[config.mk]
export PLATFORM = ihp-sg13g2
export DESIGN_NAME = debug_command_control
export DESIGN_NICKNAME = d
export VERILOG_FILES = /design/src/rtl/debug_command_control_pkg.sv /design/src/rtl/debug_command_control_assembler.sv /design/src/rtl/debug_command_control.sv
export SDC_FILE = /design/constraint.sdc
export NUM_CORES = 1
export LEC_CHECK = 0
export ABC_AREA = 1
export BUFFER_PORTS_ARGS = -buffer_cell sg13g2_buf_2
export CAP_MARGIN = 20
export CELL_PAD_IN_SITES_DETAIL_PLACEMENT = 0
export CELL_PAD_IN_SITES_GLOBAL_PLACEMENT = 2
export CORE_UTILIZATION = 33
export CTS_BUF_LIST = sg13g2_buf_2
export CTS_CLUSTER_DIAMETER = 80
export CTS_CLUSTER_SIZE = 5
export DETAILED_ROUTE_END_ITERATION = 12
export HOLD_SLACK_MARGIN = 0.02
export PLACE_DENSITY = 0.84
export SYNTH_ARGS = -nofsm -noshare
export SYNTH_HDL_FRONTEND = slang
export SYNTH_SLANG_ARGS = --single-unit
export TNS_END_PERCENT = 50
[constraint.sdc]
create_clock -name clk -period 2 [get_ports clk]
set_input_delay 0.6 -clock clk [delete_from_list [all_inputs] [get_ports clk]]
set_output_delay 0.6 -clock clk [all_outputs]
set_load 0.01 [all_outputs]
[src/rtl/debug_command_control_pkg.sv]
// Shared definitions for the debug command sequencer: one-hot FSM states,
// UART command bytes and the end-of-program sentinel word.
package debug_command_control_pkg;

  typedef enum logic [5:0] {
    ST_IDLE  = 6'b000001,
    ST_LOAD  = 6'b000010,
    ST_RUN   = 6'b000100,
    ST_STEP  = 6'b001000,
    ST_PULSE = 6'b010000,
    ST_SEND  = 6'b100000
  } state_e;

  localparam logic [7:0] CMD_LOAD = 8'h4C;
  localparam logic [7:0] CMD_CONT = 8'h43;
  localparam logic [7:0] CMD_STEP = 8'h53;
  localparam logic [7:0] CMD_NEXT = 8'h4E;
  localparam logic [7:0] CMD_EXIT = 8'h45;

  localparam logic [31:0] SENTINEL_WORD = 32'hFFFF_FFFF;

endpackage

[src/rtl/debug_command_control_assembler.sv]
// Packs incoming UART bytes MSB first into instruction words and flags each
// completed word with a one-cycle word_valid pulse.
module debug_command_control_assembler
  import debug_command_control_pkg::*;
#(
  parameter int DATA_WIDTH = 32,
  parameter int BYTE_WIDTH = 8
) (
  input  logic                  clk,
  input  logic                  reset,
  input  logic                  clear,
  input  logic                  byte_valid,
  input  logic [BYTE_WIDTH-1:0] byte_in,
  output logic [DATA_WIDTH-1:0] word,
  output logic                  word_valid
);

  localparam int BYTES = DATA_WIDTH / BYTE_WIDTH;
  localparam int CW    = (BYTES > 1) ? $clog2(BYTES) : 1;
  localparam logic [CW-1:0] LAST_BYTE = CW'(BYTES - 1);

  logic [CW-1:0]         count_q, count_d;
  logic [DATA_WIDTH-1:0] shift_q, shift_d;
  logic                  valid_q, valid_d;

  always_comb begin
    count_d = count_q;
    shift_d = shift_q;
    valid_d = 1'b0;
    if (clear) begin
      count_d = '0;
      shift_d = '0;
    end else if (byte_valid) begin
      shift_d = {shift_q[DATA_WIDTH-BYTE_WIDTH-1:0], byte_in};
      count_d = (count_q == LAST_BYTE) ? '0 : count_q + 1'b1;
      valid_d = (count_q == LAST_BYTE);
    end
  end

  always_ff @(posedge clk) begin
    if (reset) begin
      count_q <= '0;
      shift_q <= '0;
      valid_q <= 1'b0;
    end else begin
      count_q <= count_d;
      shift_q <= shift_d;
      valid_q <= valid_d;
    end
  end

  // The shift register already holds the finished word during the strobe cycle.
  assign word       = shift_q;
  assign word_valid = valid_q;

endmodule

[src/rtl/debug_command_control.sv]
// Debug command sequencer: decodes UART commands, loads program words into
// instruction memory, gates the pipeline and requests state dumps.
module debug_command_control
  import debug_command_control_pkg::*;
#(
  parameter int IM_ADDR_LENGTH = 32,
  parameter int IM_MEM_SIZE    = 256,
  parameter int DATA_WIDTH     = 32,
  parameter int NBITS          = 32,
  parameter int BYTE_WIDTH     = 8
) (
  input  logic                      clk,
  input  logic                      reset,
  input  logic [BYTE_WIDTH-1:0]     rx_data,
  input  logic                      rx_done,
  input  logic                      halt,
  input  logic                      send_done,
  output logic                      im_wr_en,
  output logic [IM_ADDR_LENGTH-1:0] im_addr,
  output logic [DATA_WIDTH-1:0]     im_wr_data,
  output logic                      pipe_enable,
  output logic                      send_flag,
  output logic [NBITS-1:0]          clock_count,
  output logic                      prog_loaded
);

  localparam logic [IM_ADDR_LENGTH-1:0] LAST_ADDR = IM_ADDR_LENGTH'(IM_MEM_SIZE - 1);

  state_e                    state_q, state_d;
  logic                      from_step_q, from_step_d;
  logic [IM_ADDR_LENGTH-1:0] im_addr_q, im_addr_d;
  logic                      pipe_enable_q, pipe_enable_d;
  logic                      send_flag_q, send_flag_d;
  logic [NBITS-1:0]          clock_count_q, clock_count_d;
  logic                      prog_loaded_q, prog_loaded_d;

  logic                  rx_valid;
  logic                  cmd_load, cmd_cont, cmd_step, cmd_next, cmd_exit;
  logic                  asm_clear, asm_byte_valid;
  logic [DATA_WIDTH-1:0] asm_word;
  logic                  asm_word_valid;

  // A byte arriving together with send_done is dropped.
  assign rx_valid = rx_done & ~send_done;
  assign cmd_load = rx_valid && (rx_data == BYTE_WIDTH'(CMD_LOAD));
  assign cmd_cont = rx_valid && (rx_data == BYTE_WIDTH'(CMD_CONT));
  assign cmd_step = rx_valid && (rx_data == BYTE_WIDTH'(CMD_STEP));
  assign cmd_next = rx_valid && (rx_data == BYTE_WIDTH'(CMD_NEXT));
  assign cmd_exit = rx_valid && (rx_data == BYTE_WIDTH'(CMD_EXIT));

  assign asm_clear      = (state_q == ST_IDLE) && cmd_load;
  assign asm_byte_valid = (state_q == ST_LOAD) && rx_valid;

  debug_command_control_assembler #(
    .DATA_WIDTH(DATA_WIDTH),
    .BYTE_WIDTH(BYTE_WIDTH)
  ) u_assembler (
    .clk       (clk),
    .reset     (reset),
    .clear     (asm_clear),
    .byte_valid(asm_byte_valid),
    .byte_in   (rx_data),
    .word      (asm_word),
    .word_valid(asm_word_valid)
  );

  always_comb begin
    state_d       = state_q;
    from_step_d   = from_step_q;
    im_addr_d     = im_addr_q;
    pipe_enable_d = 1'b0;
    send_flag_d   = 1'b0;
    prog_loaded_d = prog_loaded_q;
    clock_count_d = clock_count_q;
    if (pipe_enable_q && (clock_count_q != {NBITS{1'b1}})) begin
      clock_count_d = clock_count_q + 1'b1;
    end

    case (state_q)
      ST_IDLE: begin
        if (cmd_load) begin
          clock_count_d = '0;
          im_addr_d     = '0;
          prog_loaded_d = 1'b0;
          state_d       = ST_LOAD;
        end else if (cmd_cont && prog_loaded_q) begin
          pipe_enable_d = 1'b1;
          state_d       = ST_RUN;
        end else if (cmd_step && prog_loaded_q) begin
          state_d = ST_STEP;
        end
      end
      ST_LOAD: begin
        // The address advances after each strobe but never past the last IM word.
        if (asm_word_valid) begin
          if (im_addr_q != LAST_ADDR) begin
            im_addr_d = im_addr_q + 1'b1;
          end
          if ((asm_word == DATA_WIDTH'(SENTINEL_WORD)) || (im_addr_q == LAST_ADDR)) begin
            prog_loaded_d = 1'b1;
            state_d       = ST_IDLE;
          end
        end
      end
      ST_RUN: begin
        if (halt) begin
          send_flag_d = 1'b1;
          from_step_d = 1'b0;
          state_d     = ST_SEND;
        end else begin
          pipe_enable_d = 1'b1;
        end
      end
      ST_STEP: begin
        if (cmd_next) begin
          from_step_d = 1'b1;
          if (halt) begin
            send_flag_d = 1'b1;
            state_d     = ST_SEND;
          end else begin
            pipe_enable_d = 1'b1;
            state_d       = ST_PULSE;
          end
        end else if (cmd_exit) begin
          state_d = ST_IDLE;
        end
      end
      ST_PULSE: begin
        send_flag_d = 1'b1;
        state_d     = ST_SEND;
      end
      ST_SEND: begin
        if (send_done) begin
          state_d = (from_step_q && !halt) ? ST_STEP : ST_IDLE;
        end else begin
          send_flag_d = 1'b1;
        end
      end
      default: begin
        state_d = ST_IDLE;
      end
    endcase
  end

  always_ff @(posedge clk) begin
    if (reset) begin
      state_q       <= ST_IDLE;
      from_step_q   <= 1'b0;
      im_addr_q     <= '0;
      pipe_enable_q <= 1'b0;
      send_flag_q   <= 1'b0;
      clock_count_q <= '0;
      prog_loaded_q <= 1'b0;
    end else begin
      state_q       <= state_d;
      from_step_q   <= from_step_d;
      im_addr_q     <= im_addr_d;
      pipe_enable_q <= pipe_enable_d;
      send_flag_q   <= send_flag_d;
      clock_count_q <= clock_count_d;
      prog_loaded_q <= prog_loaded_d;
    end
  end

  assign im_wr_en    = asm_word_valid;
  assign im_wr_data  = asm_word;
  assign im_addr     = im_addr_q;
  assign pipe_enable = pipe_enable_q;
  assign send_flag   = send_flag_q;
  assign clock_count = clock_count_q;
  assign prog_loaded = prog_loaded_q;

endmodule

[ihp-sg13g2_excerpts/config.mk]
# From ihp-sg13g2/config.mk (excerpt)
# The design's config.mk overrides what is set with ?=.
export DONT_USE_CELLS += \
sg13g2_lgcp_1 \
sg13g2_sighold \
sg13g2_slgcp_1 \
sg13g2_dfrbp_2
export IO_PLACER_V ?= Metal2
export IO_PLACER_H ?= Metal3
export CORE_MARGIN ?= 17.5
export PLACE_DENSITY ?= 0.65
export MIN_ROUTING_LAYER    ?= Metal2
export MAX_ROUTING_LAYER    ?= Metal5
[ihp-sg13g2_excerpts/tech.lef]
# From ihp-sg13g2/lef/sg13g2_tech.lef (excerpt)
LAYER Metal1
  TYPE ROUTING ;
  DIRECTION HORIZONTAL ;
  PITCH 0.42 ;
  WIDTH 0.16 ;
END Metal1
LAYER Metal2
  TYPE ROUTING ;
  DIRECTION VERTICAL ;
  PITCH 0.48 ;
  WIDTH 0.20 ;
END Metal2
LAYER Metal3
  TYPE ROUTING ;
  DIRECTION HORIZONTAL ;
  PITCH 0.42 ;
  WIDTH 0.20 ;
END Metal3
LAYER Metal4
  TYPE ROUTING ;
  DIRECTION VERTICAL ;
  PITCH 0.48 ;
  WIDTH 0.20 ;
END Metal4
LAYER Metal5
  TYPE ROUTING ;
  DIRECTION HORIZONTAL ;
  PITCH 0.42 ;
  WIDTH 0.20 ;
END Metal5
# From ihp-sg13g2/lef/sg13g2_stdcell.lef (excerpt)
SITE CoreSite
  CLASS CORE ;
  SIZE 0.48 BY 3.78 ;
END CoreSite
[ihp-sg13g2_excerpts/setRC.tcl]
# From ihp-sg13g2/setRC.tcl (excerpt)
# Resistance in kohm and capacitance in pF, per um of wire. Final timing uses extracted values instead.
set_layer_rc -layer Metal2 -resistance 2.53519E-03 -capacitance 1.69121E-04
set_layer_rc -layer Metal3 -resistance 1.54329E-03 -capacitance 1.82832E-04
set_layer_rc -layer Metal4 -resistance 6.31424E-04 -capacitance 1.66454E-04
set_layer_rc -layer Metal5 -resistance 6.84051E-04 -capacitance 8.57431E-05
set_wire_rc -signal -resistance 2.07259E-03 -capacitance 1.73072E-04
set_wire_rc -clock -resistance 2.48603E-03 -capacitance 1.44812E-04
[ihp-sg13g2_excerpts/cells.lib]
/* An excerpt, not the whole library; the values are those that the flow read. Cells: for some kinds
   of gate, the type with the most instances after synthesis of the first run. Some cells of the
   worst setup path after layout of the first run are included. Delay tables are given for some arcs
   of that path, cut to the rows and columns near its slews and loads. Of an arc's conditions, only
   those that set its delay on the path are kept. The other tables are samples, cut to their first
   index points. Other cells, attributes and tables are omitted. */
/* ihp-sg13g2/lib/sg13g2_stdcell_typ_1p20V_25C.lib */
library (sg13g2_stdcell_typ_1p20V_25C) {
  delay_model : table_lookup;
  capacitive_load_unit (1,pf);
  leakage_power_unit : "1pW";
  time_unit : "1ns";
  voltage_unit : "1V";
  nom_temperature : 25;
  nom_voltage : 1.2;
  operating_conditions (sg13g2_stdcell_typ_1p20V_25C) {
    process : 1;
    temperature : 25;
    voltage : 1.2;
  }
  power_lut_template (POWER_7x7ds1) {
    variable_1 : input_transition_time;
    variable_2 : total_output_net_capacitance;
  }
  lu_table_template (TIMING_DELAY_7x7ds1) {
    variable_1 : input_net_transition;
    variable_2 : total_output_net_capacitance;
  }
  power_lut_template (passive_POWER_7x1ds1) {
    variable_1 : input_transition_time;
  }
  cell (sg13g2_a21oi_2) {
    area : 14.5152;
    pin (Y) {
      direction : "output";
      function : "!((A1*A2)+B1)";
      max_capacitance : 0.6;
      timing () {
        related_pin : "B1";
        timing_sense : negative_unate;
        timing_type : combinational;
        when : "(A1 * !A2)";
        cell_rise (TIMING_DELAY_7x7ds1) {
          index_1 ("0.0186, 0.0966");
          index_2 ("0.001, 0.0468");
          values ( \
            "0.0401992, 0.177198", \
            "0.0660543, 0.212434" \
          );
        }
      }
    }
    pin (A1) {
      direction : "input";
      capacitance : 0.00581304;
    }
    pin (A2) {
      direction : "input";
      capacitance : 0.00608028;
    }
    pin (B1) {
      direction : "input";
      capacitance : 0.00564011;
    }
  }
  cell (sg13g2_buf_2) {
    area : 9.072;
    pin (X) {
      direction : "output";
      function : "A";
      max_capacitance : 0.6;
      timing () {
        related_pin : "A";
        timing_sense : positive_unate;
        timing_type : combinational;
        cell_fall (TIMING_DELAY_7x7ds1) {
          index_1 ("0.0186, 0.0966");
          index_2 ("0.001, 0.0468");
          values ( \
            "0.0610477, 0.122568", \
            "0.0973287, 0.160149" \
          );
        }
      }
    }
    pin (A) {
      direction : "input";
      capacitance : 0.00261926;
    }
  }
  cell (sg13g2_dfrbpq_1) {
    area : 48.9888;
    cell_leakage_power : 510.516;
    pin (Q) {
      direction : "output";
      function : "IQ";
      max_capacitance : 0.3;
    }
    pin (CLK) {
      direction : "input";
      capacitance : 0.00276968;
      internal_power () {
        rise_power (passive_POWER_7x1ds1) {
          index_1 ("0.0186, 0.0966");
          values ( \
            "0.0110468, 0.0106605" \
          );
        }
      }
    }
    pin (D) {
      direction : "input";
      capacitance : 0.00141962;
    }
    pin (RESET_B) {
      direction : "input";
      capacitance : 0.00508666;
    }
    ff (IQ,IQN) {
      clear : "RESET_B'";
      clocked_on : "CLK";
      next_state : "D";
    }
  }
  cell (sg13g2_inv_1) {
    area : 5.4432;
    cell_leakage_power : 63.0032;
    pin (Y) {
      direction : "output";
      function : "!(A)";
      max_capacitance : 0.3;
    }
    pin (A) {
      direction : "input";
      capacitance : 0.00286745;
    }
  }
  cell (sg13g2_nand4_1) {
    area : 10.8864;
    pin (Y) {
      direction : "output";
      function : "!(A*B*C*D)";
      max_capacitance : 0.3;
      timing () {
        related_pin : "A";
        timing_sense : negative_unate;
        timing_type : combinational;
        cell_fall (TIMING_DELAY_7x7ds1) {
          index_1 ("0.0186, 0.0966, 0.174, 0.3294");
          index_2 ("0.001, 0.0234, 0.039");
          values ( \
            "0.0571422, 0.23621, 0.358715", \
            "0.0832838, 0.269501, 0.392465", \
            "0.101703, 0.302745, 0.426483", \
            "0.128065, 0.362824, 0.492718" \
          );
        }
      }
    }
    pin (A) {
      direction : "input";
      capacitance : 0.00287103;
    }
    pin (B) {
      direction : "input";
      capacitance : 0.00301034;
    }
    pin (C) {
      direction : "input";
      capacitance : 0.00302907;
    }
    pin (D) {
      direction : "input";
      capacitance : 0.00299934;
    }
  }
  cell (sg13g2_nor2_1) {
    area : 7.2576;
    cell_leakage_power : 82.9235;
    pin (Y) {
      direction : "output";
      function : "!(A+B)";
      max_capacitance : 0.3;
      internal_power () {
        related_pin : "B";
        rise_power (POWER_7x7ds1) {
          index_1 ("0.0186, 0.0966, 0.174");
          index_2 ("0.001, 0.0234, 0.039");
          values ( \
            "0.00214703, 0.00254861, 0.00255102", \
            "0.00206685, 0.00230515, 0.00233929", \
            "0.00221496, 0.00228389, 0.00230219" \
          );
        }
      }
    }
    pin (A) {
      direction : "input";
      capacitance : 0.00304068;
    }
    pin (B) {
      direction : "input";
      capacitance : 0.00291906;
    }
  }
  cell (sg13g2_nor2_2) {
    area : 10.8864;
    pin (Y) {
      direction : "output";
      function : "!(A+B)";
      max_capacitance : 0.3;
      timing () {
        related_pin : "A";
        timing_sense : negative_unate;
        timing_type : combinational;
        cell_rise (TIMING_DELAY_7x7ds1) {
          index_1 ("0.0186, 0.0966, 0.174");
          index_2 ("0.001, 0.0234");
          values ( \
            "0.0393946, 0.106203", \
            "0.0627281, 0.136898", \
            "0.0745904, 0.16073" \
          );
        }
      }
    }
    pin (A) {
      direction : "input";
      capacitance : 0.00580332;
    }
    pin (B) {
      direction : "input";
      capacitance : 0.00560432;
    }
  }
}
### Cells and area after synthesis of the first run, for the excerpt's cell types

Instances and area
* nor2_1: count 139, area of all instances 1008.8 µm²
* dfrbpq_1: count 109, area of all instances 5339.8 µm²
* inv_1: count 76, area of all instances 413.7 µm²
* nand4_1: count 20, area of all instances 217.7 µm²
* nor2_2: count 2, area of all instances 21.8 µm²
* buf_2: count 2, area of all instances 18.1 µm²
* a21oi_2: count 1, area of all instances 14.5 µm²
* types not in the excerpt (25): count 309, area of all instances 2812.2 µm²
* all cells: count 658, area of all instances 9846.7 µm²

### Worst setup path after layout of the first run, arc by arc

With extracted wires. A load is pins plus wire; the timer also models wire resistance, so a delay can differ from the table's value at that load.

* path type: flip-flop to flip-flop
* clock arrival at the launching flip-flop: 0.3668 ns

Arcs
* dfrbpq_1: timing arc CLK -> Q, edges rise -> rise, input wire delay 0.0000 ns, input transition 0.0832 ns, fanout 5, output load 0.0244 pF, cell delay 0.2558 ns, arrival at the output 0.6226 ns
* nand2_2: timing arc A -> Y, edges rise -> fall, input wire delay 0.0002 ns, input transition 0.1051 ns, fanout 3, output load 0.0196 pF, cell delay 0.1002 ns, arrival at the output 0.7230 ns
* nor2_2: timing arc A -> Y, edges fall -> rise, input wire delay 0.0002 ns, input transition 0.0804 ns, fanout 3, output load 0.0166 pF, cell delay 0.1084 ns, arrival at the output 0.8316 ns
* nand3_1: timing arc B -> Y, edges rise -> fall, input wire delay 0.0003 ns, input transition 0.0887 ns, fanout 3, output load 0.0163 pF, cell delay 0.1741 ns, arrival at the output 1.0060 ns
* nor3_2: timing arc C -> Y, edges fall -> rise, input wire delay 0.0003 ns, input transition 0.1561 ns, fanout 2, output load 0.0101 pF, cell delay 0.1253 ns, arrival at the output 1.1316 ns
* nand4_1: timing arc A -> Y, edges rise -> fall, input wire delay 0.0001 ns, input transition 0.1142 ns, fanout 2, output load 0.0107 pF, cell delay 0.1697 ns, arrival at the output 1.3014 ns
* nor3_2: timing arc C -> Y, edges fall -> rise, input wire delay 0.0002 ns, input transition 0.1563 ns, fanout 2, output load 0.0085 pF, cell delay 0.1175 ns, arrival at the output 1.4191 ns
* nand4_1: timing arc D -> Y, edges rise -> fall, input wire delay 0.0001 ns, input transition 0.1059 ns, fanout 1, output load 0.0033 pF, cell delay 0.1297 ns, arrival at the output 1.5488 ns
* buf_2: timing arc A -> X, edges fall -> fall, input wire delay 0.0000 ns, input transition 0.0822 ns, fanout 3, output load 0.0155 pF, cell delay 0.1103 ns, arrival at the output 1.6592 ns
* nor2_1: timing arc B -> Y, edges fall -> rise, input wire delay 0.0002 ns, input transition 0.0372 ns, fanout 2, output load 0.0103 pF, cell delay 0.0968 ns, arrival at the output 1.7562 ns
* nand3_1: timing arc A -> Y, edges rise -> fall, input wire delay 0.0001 ns, input transition 0.1013 ns, fanout 2, output load 0.0127 pF, cell delay 0.1482 ns, arrival at the output 1.9045 ns
* nand2b_2: timing arc B -> Y, edges fall -> rise, input wire delay 0.0001 ns, input transition 0.1325 ns, fanout 1, output load 0.0064 pF, cell delay 0.0548 ns, arrival at the output 1.9594 ns
* nand2_2: timing arc A -> Y, edges rise -> fall, input wire delay 0.0000 ns, input transition 0.0433 ns, fanout 1, output load 0.0069 pF, cell delay 0.0482 ns, arrival at the output 2.0077 ns
* a21oi_2: timing arc B1 -> Y, edges fall -> rise, input wire delay 0.0001 ns, input transition 0.0463 ns, fanout 1, output load 0.0035 pF, cell delay 0.0571 ns, arrival at the output 2.0649 ns

* arrival: 2.0649 ns
* data required time: 2.2517 ns
* slack: 0.1868 ns

==> reports/results.ini, run 1 <==
[logic_synthesis]
postSynthAreaPerCell_um2=15.0
synth.distinct_cells=32
ys_seq_area_share_pct=54.2
synth-simple-area-share_pct=31.5
yosys_warnings=1
synth_comb_area_leader=simple AND/OR/NAND/NOR gates
synth_mux_area_share_pct=0
synth_common_cells=nor2_1, dfrbpq_1, inv_1
synth-compound-area-share_pct=7.61
synth_area_leaders=dfrbpq_1, nor2_1, a21oi_1
yosys.cell_count.top_type=nor2_1
synth_top_area_cell=dfrbpq_1
synth_area_um2=9850
synth_top_area_share_pct=54.2
synth_seq_cells=109
synth_ff_type=dfrbpq_1
syn_inst=658
synth-xor-area-share_pct=0.442

[setup_path]
arrival_ps=2060
cp_max_fo=5
cp-end-kind=register
worst-r2r-cell-count=13
ff2ff_setup_slack_ps=190
startpoint_type=register
path_class=register to register
r2r-start=im_addr[0]
required_ps=2250
reg2reg_to=im_addr[29]

[status]
violations=fanout limit
status=finished with violations

[timing]
setup_viol=0
post-route-period-util_pct=90.7
period_minus_slack_ps=1810
final_max_slew_viol_count=0
max_slew.worst_pin.slew_ps=243
max_clock_freq_mhz=552
finClkSkew_ps=10.1
drv_fanout=1
setup_tns_ps=0
maxSlewHeadroom_pct=90.3
finalHoldViolCount=0

[placement]
numPlacedInstances=916
hpwlAfterDp_mm=16.9
gp_congestion=0.490
io_buffer_count=112

[drt]
first_pass_iters=4
routed_wl_mm=20.8
first_iter_violations=193
wire_per_inst_um=22.2
antenna_left=0
via_per_inst=5.17
num_vias=4860
drcViolationCount=0

[clock_tree]
postCtsHoldBufs=0
clk_latency_ps=370
cts_tree=done
cts.htree.levels=4
clk_path_buf_depth=2
cts_root_buffer=buf_2
cts.sinks=109
path_clk_slew_ps=80
cts_made_buffers=17

[floorplan]
tapCellCount=0
rows=45
die_h_um=208
ios=113
die_w_um=208
start_util_pct=33.6
dieArea_um2=43200
coreArea_um2=29300

[global_route]
overflow=0
track_usage_pct=6.54
grt_pass1_vias=5017
antenna_found_initial=0
grt_max_degree=17
grt_pass1_wl_mm=32.1

[final_layout]
fillers=1943
area_growth_pct=24.5
final_layout_size_suffix_gt1_share_pct=17.2
num_antenna_cells=0
stdcell_count=940
fin_util_pct=41.8
layout.nets=952

[power_and_ir_drop]
p_per_area_nw_per_um2=299
p_leak_nw=1080
irDropWorstVdd_uv=6790

[min_path]
hold_class=register to register
min_from=u_assembler.count_q[1]
whs_endpoint=u_assembler.word_valid
hold_depth=1

[run]
drv_cap=0

[routing by layer]
metal | track usage (%) | share of wire [%] | vias up | wire (um)
Metal3 | 10.8 | 45 | 42 | 9400
Metal5 | 0 | 0 | - | 0
Metal1 | - | - | 2705 | -
Metal4 | 0 | 0.77 | 0 | 160
Metal2 | 15.8 | 54 | 2113 | 11300
[what timing repair did]
item,CTS,global route
setup buffers,0,4
setup endpoints to repair,0,11
hold endpoints to repair,0,0
gates resized for setup,0,5
[worst max-delay path: stages (launching register included)]
cell	delay, ps
dfrbpq_1	260
nand2_2	100
nor2_2	110
nand3_1	170
nor3_2	130
nand4_1	170
nor3_2	120
nand4_1	130
buf_2	110
nor2_1	100
nand3_1	150
nand2b_2	50
nand2_2	50
a21oi_2	60
[power by group]
part,total (mW),internal (mW),switching (mW)
combinational,0.123,0.0417,0.0816
clock,0.623,0.172,0.450
sequential,2.91,2.91,0.00291
[cells by family after synthesis]
group	after synthesis
DFF	109
other	1
and+or+nand+nor	364
buffers and inverters	100
AOI/OAI and AO/OA	81
xor gates and xnor gates	3
[how the worst max path moves through the flow]
stage	slack, ps	from	cells after the start	to
after floorplan	70	rx_done	14	im_addr[14]
after global placement	-20	rx_done	14	clock_count[9]
after detailed placement	-50	rx_done	14	clock_count[9]
after CTS	100	im_addr[0]	10	im_addr[23]
after global routing	-7	im_addr[0]	13	im_addr[29]
final	190	im_addr[0]	13	im_addr[29]
[sequential cells by signal, indices dropped and copies added (netlist names)]
name,cells
from_step_q,1
clock_count,32
u_assembler.count_q,2
im_addr,32
state_q,6
prog_loaded,1
u_assembler.word_valid,1
send_flag,1
pipe_enable,1
u_assembler.word,32
[placed cells by master, fill, tap and decap left out, drive strengths merged, types with 3 or more instances in the layout]
| master | synthesis | routed |
|---|---|---|
| buf | 21 | 192 |
| nor2 | 141 | 141 |
| dfrbpq | 109 | 109 |
| tiehi | 1 | 109 |
| inv | 79 | 82 |
| nand2 | 69 | 69 |
| a21oi | 63 | 63 |
| nor3 | 59 | 59 |
| nand4 | 20 | 20 |
| nor2b | 18 | 18 |
| nor4 | 17 | 17 |
| nand3 | 16 | 16 |
| o21ai | 15 | 15 |
| and3 | 9 | 9 |
| and2 | 7 | 7 |
| nand2b | 5 | 5 |
| xnor2 | 3 | 3 |
[area by class of cell]
class	count	area, um2	area share, %
tie cells	109	791	6.45
clock inverters	3	16.3	0.133
repair buffers	175	1590	13.0
multi-input cells	448	3930	32.0
inverters	79	443	3.61
clock buffers	17	154	1.26
flip-flops and latches	109	5340	43.6
[stage by stage]
step | power, mW | cell area, um2 | hold slack (ps) | setup slack, ps
global route | 3.78 | 12300 | 295 | -7.07
global placement | 3.11 | 12000 | 292 | -20.5
floorplan | 3.06 | 10600 | 275 | 73.6
CTS | 3.70 | 12200 | 316 | 98.9
detailed placement | 3.11 | 12000 | 292 | -47.3
finish | 3.66 | 12300 | 306 | 187
Power figures use the tool's default switching activity.
==> inputs of run 2 (changes only) <==
--- a/config.mk
+++ b/config.mk
@@ -6,6 +6,7 @@
 export NUM_CORES = 1
 export LEC_CHECK = 0
 export ABC_AREA = 1
+export ABC_CLOCK_PERIOD_IN_PS = 1500
 export BUFFER_PORTS_ARGS = -buffer_cell sg13g2_buf_2
 export CAP_MARGIN = 20
 export CELL_PAD_IN_SITES_DETAIL_PLACEMENT = 0
==> constraint.sdc (replaced) <==
create_clock -name clk -period 1.5 [get_ports clk]
set_input_delay 0.45 -clock clk [delete_from_list [all_inputs] [get_ports clk]]
set_output_delay 0.45 -clock clk [all_outputs]
set_load 0.01 [all_outputs]
==> run 2 against run 1 <==
Compared with the run above: the run ends with fanout limit, setup timing unresolved; wire length rose by 7.8%; die area stayed put; non-clock buffer count increased by 154; clock-buffer cell count unchanged; final cell count is 16% higher; final area increased by 16%; clock skew about the same; fmax up 8.4%; sequential power rose by 33%; highest routed layer unchanged; worst setup slack worse by 360 ps.
==> reports/results.ini, run 2 (synthesis results as in run 1) <==
[clock_tree]
postCtsHoldBufs=0
path_clk_slew_ps=90
cts_made_buffers=17
clk_path_buf_depth=2
cts_tree=done
cts.htree.levels=4
cts_root_buffer=buf_2
clk_latency_ps=370
cts.sinks=109

[min_path]
whs_endpoint=state_q[4]
min_from=halt
hold_class=input pin to register
hold_depth=2

[drt]
wl_metal4_um=237
first_iter_violations=183
wire_per_inst_um=20.6
wl_metal2_mm=12.5
drcViolationCount=0
metal3WireLength_mm=9.75
routed_wl_mm=22.5
num_vias=5307
antenna_left=0
dr.max_layer_used=Metal4
via_per_inst=4.85
first_pass_iters=4

[global_route]
overflow=0
grt_pass1_vias=5501
grt_max_degree=17
antenna_found_initial=0
track_usage_pct=6.91
grt_pass1_wl_mm=34.4

[floorplan]
die_h_um=208
rows=45
start_util_pct=33.6
coreArea_um2=29300
dieArea_um2=43200
die_w_um=208
ios=113
tapCellCount=0

[setup_path]
cp_max_fo=3
critPathTopFamily=simple AND/OR/NAND/NOR gates
slowest_stage=dfrbpq_2
arrival_ps=1930
path_class=register to register
required_ps=1760
cp_num_buf_inv=4
ff2ff_setup_slack_ps=-170
r2r-start=im_addr[1]
startpoint_type=register
cpMostUsedCell=nor3_2
max_stage_delay_ps=210
worstPathCellList=nand2_2, nor2_2, nand3_1, buf_4, nor3_2, nand4_1, nor3_2, nand4_1, buf_2, nor3_2, nand3_1, buf_1, inv_2, nor3_1
cp-end-kind=register
worst-r2r-cell-count=14
reg2reg_to=im_addr[30]

[timing]
maxSlewHeadroom_pct=91.9
drv_fanout=1
setup_viol=28
finalHoldViolCount=0
post-route-period-util_pct=111
rsz0062_at_grt=true
max_slew.worst_pin.slew_ps=203
period_minus_slack_ps=1670
fin_ws_ps=-172
finClkSkew_ps=9.88
max_clock_freq_mhz=598
whs_ps=224
final_max_slew_viol_count=0

[power_and_ir_drop]
irDropWorstVdd_uv=3490
p_leak_nw=986
power_mw=4.93
p_per_area_nw_per_um2=347

[final_layout]
layout_common_cells=buf_1, buf_2, nor2_1, tiehi, dfrbpq_1
area_growth_pct=44.3
final_common_cell=buf_1
finish.instance_area_um2=14200
final_layout_size_suffix_gt1_share_pct=28.6
num_antenna_cells=0
layout.nets=1106
stdcell_count=1094

[placement]
io_buffer_count=112
gp_congestion=0.489
post-place-ws_ps=-278
numPlacedInstances=1035
postPlaceCellArea_um2=13100
hpwlAfterDp_mm=18.0

[status]
violations=fanout limit, setup timing
status=finished with violations

[run]
drv_cap=0

-- run 2: cell count changes in the layout (fill, tap and decap cells not counted), sizes merged --
cell	previous run	this run
buf	192	346
-- run 2: routing by layer --
layer   track usage [%]  vias up
Metal5                0        -
Metal4                0        0
Metal3             11.5       39
Metal2             16.7     2258
Metal1                -     3010
-- run 2: how the worst max path moves through the flow --
stage / from / depth (start not counted) / slack, ps / end
final: im_addr[1] / 14 / -170 / im_addr[30]
after global routing: im_addr[1] / 14 / -370 / im_addr[31]
after CTS: im_addr[1] / 13 / -180 / im_addr[31]
after detailed placement: rx_done / 14 / -280 / im_addr[14]
after global placement: rx_done / 15 / -220 / im_addr[17]
after floorplan: rx_done / 14 / -180 / im_addr[14]
-- run 2: per-stage QoR --
| step | utilization [%] | setup TNS, ps |
|---|---|---|
| 2_1_floorplan | - | -3940 |
| 3_3_place_gp | 44.8 | -12390 |
| 3_5_place_dp | 44.8 | -15650 |
| 4_1_cts | 45.8 | -1360 |
| 5_1_grt | 48.5 | -7580 |
| 6_report | 48.5 | -1930 |
-- run 2: final cells by class --
class | instances | area [um2]
Tie cell | 109 | 791
Inverter | 79 | 477
Multi-Input combinational cell | 448 | 4410
Sequential cell | 109 | 5360
Fill cell | 1859 | 15100
Clock buffer | 17 | 154
Clock inverter | 3 | 16.3
Timing Repair Buffer | 329 | 3000
-- run 2: timing repair --
item,4_1_cts,5_1_grt
gates resized for setup,14,117
pin swaps,5,36
endpoints found under the hold margin,0,0
endpoints found under the setup margin,50,81
setup buffers,7,35
-- run 2: where the power goes --
part	switching [mW]	internal (mW)	total [mW]
sequential	0.00396	3.88	3.88
clock	0.616	0.229	0.846
combinational	0.122	0.0773	0.200
total	0.742	4.19	4.93
==> inputs of run 3 (changes only) <==
--- a/config.mk
+++ b/config.mk
@@ -7,17 +7,19 @@
 export LEC_CHECK = 0
 export ABC_AREA = 1
 export ABC_CLOCK_PERIOD_IN_PS = 1500
-export BUFFER_PORTS_ARGS = -buffer_cell sg13g2_buf_2
 export CAP_MARGIN = 20
 export CELL_PAD_IN_SITES_DETAIL_PLACEMENT = 0
 export CELL_PAD_IN_SITES_GLOBAL_PLACEMENT = 2
-export CORE_UTILIZATION = 33
+export CORE_UTILIZATION = 36
 export CTS_BUF_LIST = sg13g2_buf_2
 export CTS_CLUSTER_DIAMETER = 80
 export CTS_CLUSTER_SIZE = 5
 export DETAILED_ROUTE_END_ITERATION = 12
+export DONT_BUFFER_PORTS = 1
+export GPL_TIMING_DRIVEN = 0
 export HOLD_SLACK_MARGIN = 0.02
-export PLACE_DENSITY = 0.84
+export MAX_ROUTING_LAYER = Metal4
+export PLACE_DENSITY = 0.82
 export SYNTH_ARGS = -nofsm -noshare
 export SYNTH_HDL_FRONTEND = slang
 export SYNTH_SLANG_ARGS = --single-unit
==> run 3 against run 2 <==
Compared with the run above: the flow still finishes with violations (fanout limit, setup timing); clock power is 0.7% lower; total power is 0.10% lower; worst setup slack worse by 100 ps; first-iteration DRC count is 33% higher; largest power group unchanged.
==> reports/results.ini, run 3 (synthesis results as in run 1) <==
[status]
status=finished with violations
violations=fanout limit, setup timing

[clock_tree]
cts_made_buffers=17
clk_latency_ps=370
cts_tree=done
cts.htree.levels=4
cts_root_buffer=buf_2
path_clk_slew_ps=90
postCtsHoldBufs=0
clk_path_buf_depth=2
cts.sinks=109

[final_layout]
stdcell_count=904
layout_common_cells=tiehi, nor2_1, buf_1, dfrbpq_1, inv_1
finish.instance_area_um2=13200
fillers=1567
final_common_cell=tiehi
seq_area_um2=5410
num_antenna_cells=0
fin_util_pct=49.1
final_layout_size_suffix_gt1_share_pct=31.6
layout.nets=916
multi_input_area_um2=4600
area_growth_pct=33.9

[timing]
whs_ps=139
max_slew.worst_pin.slew_ps=256
setup_tns_ps=-5060
period_minus_slack_ps=1770
final_max_slew_viol_count=0
drv_fanout=1
max_clock_freq_mhz=564
finClkSkew_ps=20.4
post-route-period-util_pct=118
rsz0062_at_grt=true
setup_viol=36
fin_ws_ps=-273
finalHoldViolCount=0
maxSlewHeadroom_pct=89.8

[setup_path]
cp-endpoint=im_addr[30]
path_class=register to register
worst-r2r-cell-count=14
startpoint=im_addr[0]
cp_num_cells=14
ff2ff_setup_slack_ps=-270
max_stage_delay_ps=250
reg2reg_to=im_addr[30]
startpoint_type=register
cp_num_buf_inv=4
arrival_ps=2020
cp_max_fo=5
required_ps=1750
worstPathCellList=nand2_2, nor2_2, nand3_1, buf_2, nor3_2, nand4_1, buf_2, nor3_2, nand4_1, buf_4, nor3_2, buf_2, a22oi_1, nor3_1
slowest_stage=dfrbpq_2
critPathTopFamily=simple AND/OR/NAND/NOR gates
r2r-start=im_addr[0]
cp-end-kind=register

[power_and_ir_drop]
p_seq_share_pct=79.0
swShare_pct=15.0
p_per_area_nw_per_um2=373
p_leak_nw=914
p_switching_mw=0.739
clkPwrFrac_pct=17.1
irDropWorstVdd_uv=3690
intPower_mw=4.19
power_mw=4.93
combPwrFrac_pct=4.0

[drt]
wl_metal2_mm=13.1
first_iter_violations=244
wl_metal4_um=567
num_vias=5035
antenna_left=0
metal3WireLength_mm=10.3
via_per_inst=5.57
wire_per_inst_um=26.5
drcViolationCount=0
routed_wl_mm=23.9
first_pass_iters=4

[global_route]
track_usage_pct=10.6
grt_pass1_vias=4924
grt_pass1_wl_mm=34.7
overflow=0
antenna_found_initial=0
grt_max_degree=17

[floorplan]
die_h_um=200
die_w_um=200
ios=113
rows=43
start_util_pct=36.7
tapCellCount=0
dieArea_um2=40200
coreArea_um2=26800

[placement]
numPlacedInstances=788
postPlaceCellArea_um2=11000
gp_congestion=0.631
io_buffer_count=0
post-place-ws_ps=-1060
hpwlAfterDp_mm=17.4

[min_path]
hold_class=input pin to register

[run]
drv_cap=0

-- run 3: cell types whose count changed in the layout (fill, tap and decap cells not counted), moves of 10 or more --
cell      change
nor3_1       -10
dfrbpq_1     -31
nor3_2       +10
nor2_1       -13
nor2_2       +13
dfrbpq_2     +31
buf_2       -109
buf_1        -92
-- run 3: worst min path at each step --
stage	slack [ps]	depth (start not counted)	startpoint	to
final	140	1	halt	state_q[4]
after global routing	50	1	halt	state_q[4]
after CTS	110	1	halt	state_q[4]
after detailed placement	290	1	u_assembler.count_q[1]	u_assembler.word_valid
after global placement	290	1	u_assembler.count_q[1]	u_assembler.word_valid
after floorplan	270	1	u_assembler.count_q[1]	u_assembler.word_valid
-- run 3: timing repair --
item	4_1_cts	5_1_grt
endpoints found under the setup margin	103	100
gates resized for setup	120	158
setup buffers	95	57
pin swaps	31	50
-- run 3: power by group through the flow --
| stage | clock network (mW) | logic [mW] | registers, mW |
|---|---|---|---|
| 3_5_place_dp | 0 | 0.155 | 3.98 |
| 6_report | 0.840 | 0.195 | 3.89 |
| 4_1_cts | 0.886 | 0.169 | 3.88 |
| 2_1_floorplan | 0 | 0.117 | 3.98 |
| 3_3_place_gp | 0 | 0.147 | 3.98 |
| 5_1_grt | 0.983 | 0.218 | 3.87 |
-- run 3: worst register-to-register path, delay by kind of cell, from the launching register on --
family                 cells  stage delay (ps)
AND/OR/NAND/NOR            9              900
buffers and inverters      4              470
AO/OA/AOI/OAI              1               50
flip-flops                 1              250
-- run 3: final cells by class --
cell class | instances | share of cell area, %
clock inverter | 3 | 0.124
clock buffer | 17 | 1.17
sequential | 109 | 41.1
timing repair buffer | 120 | 10.8
multi-input combinational | 448 | 34.8
tie | 109 | 6.00
buffer | 19 | 1.99
inverter | 79 | 4.02
-- run 3: per-layer routing --
| metal | global-route usage, % | share of wire, % | vias to the layer above |
|---|---|---|---|
| Metal4 | 0.233 | 2.4 | 0 |
| Metal1 | - | - | 2629 |
| Metal2 | 18.8 | 55 | 2306 |
| Metal3 | 12.3 | 43 | 100 |
| Metal5 | - | 0 | - |
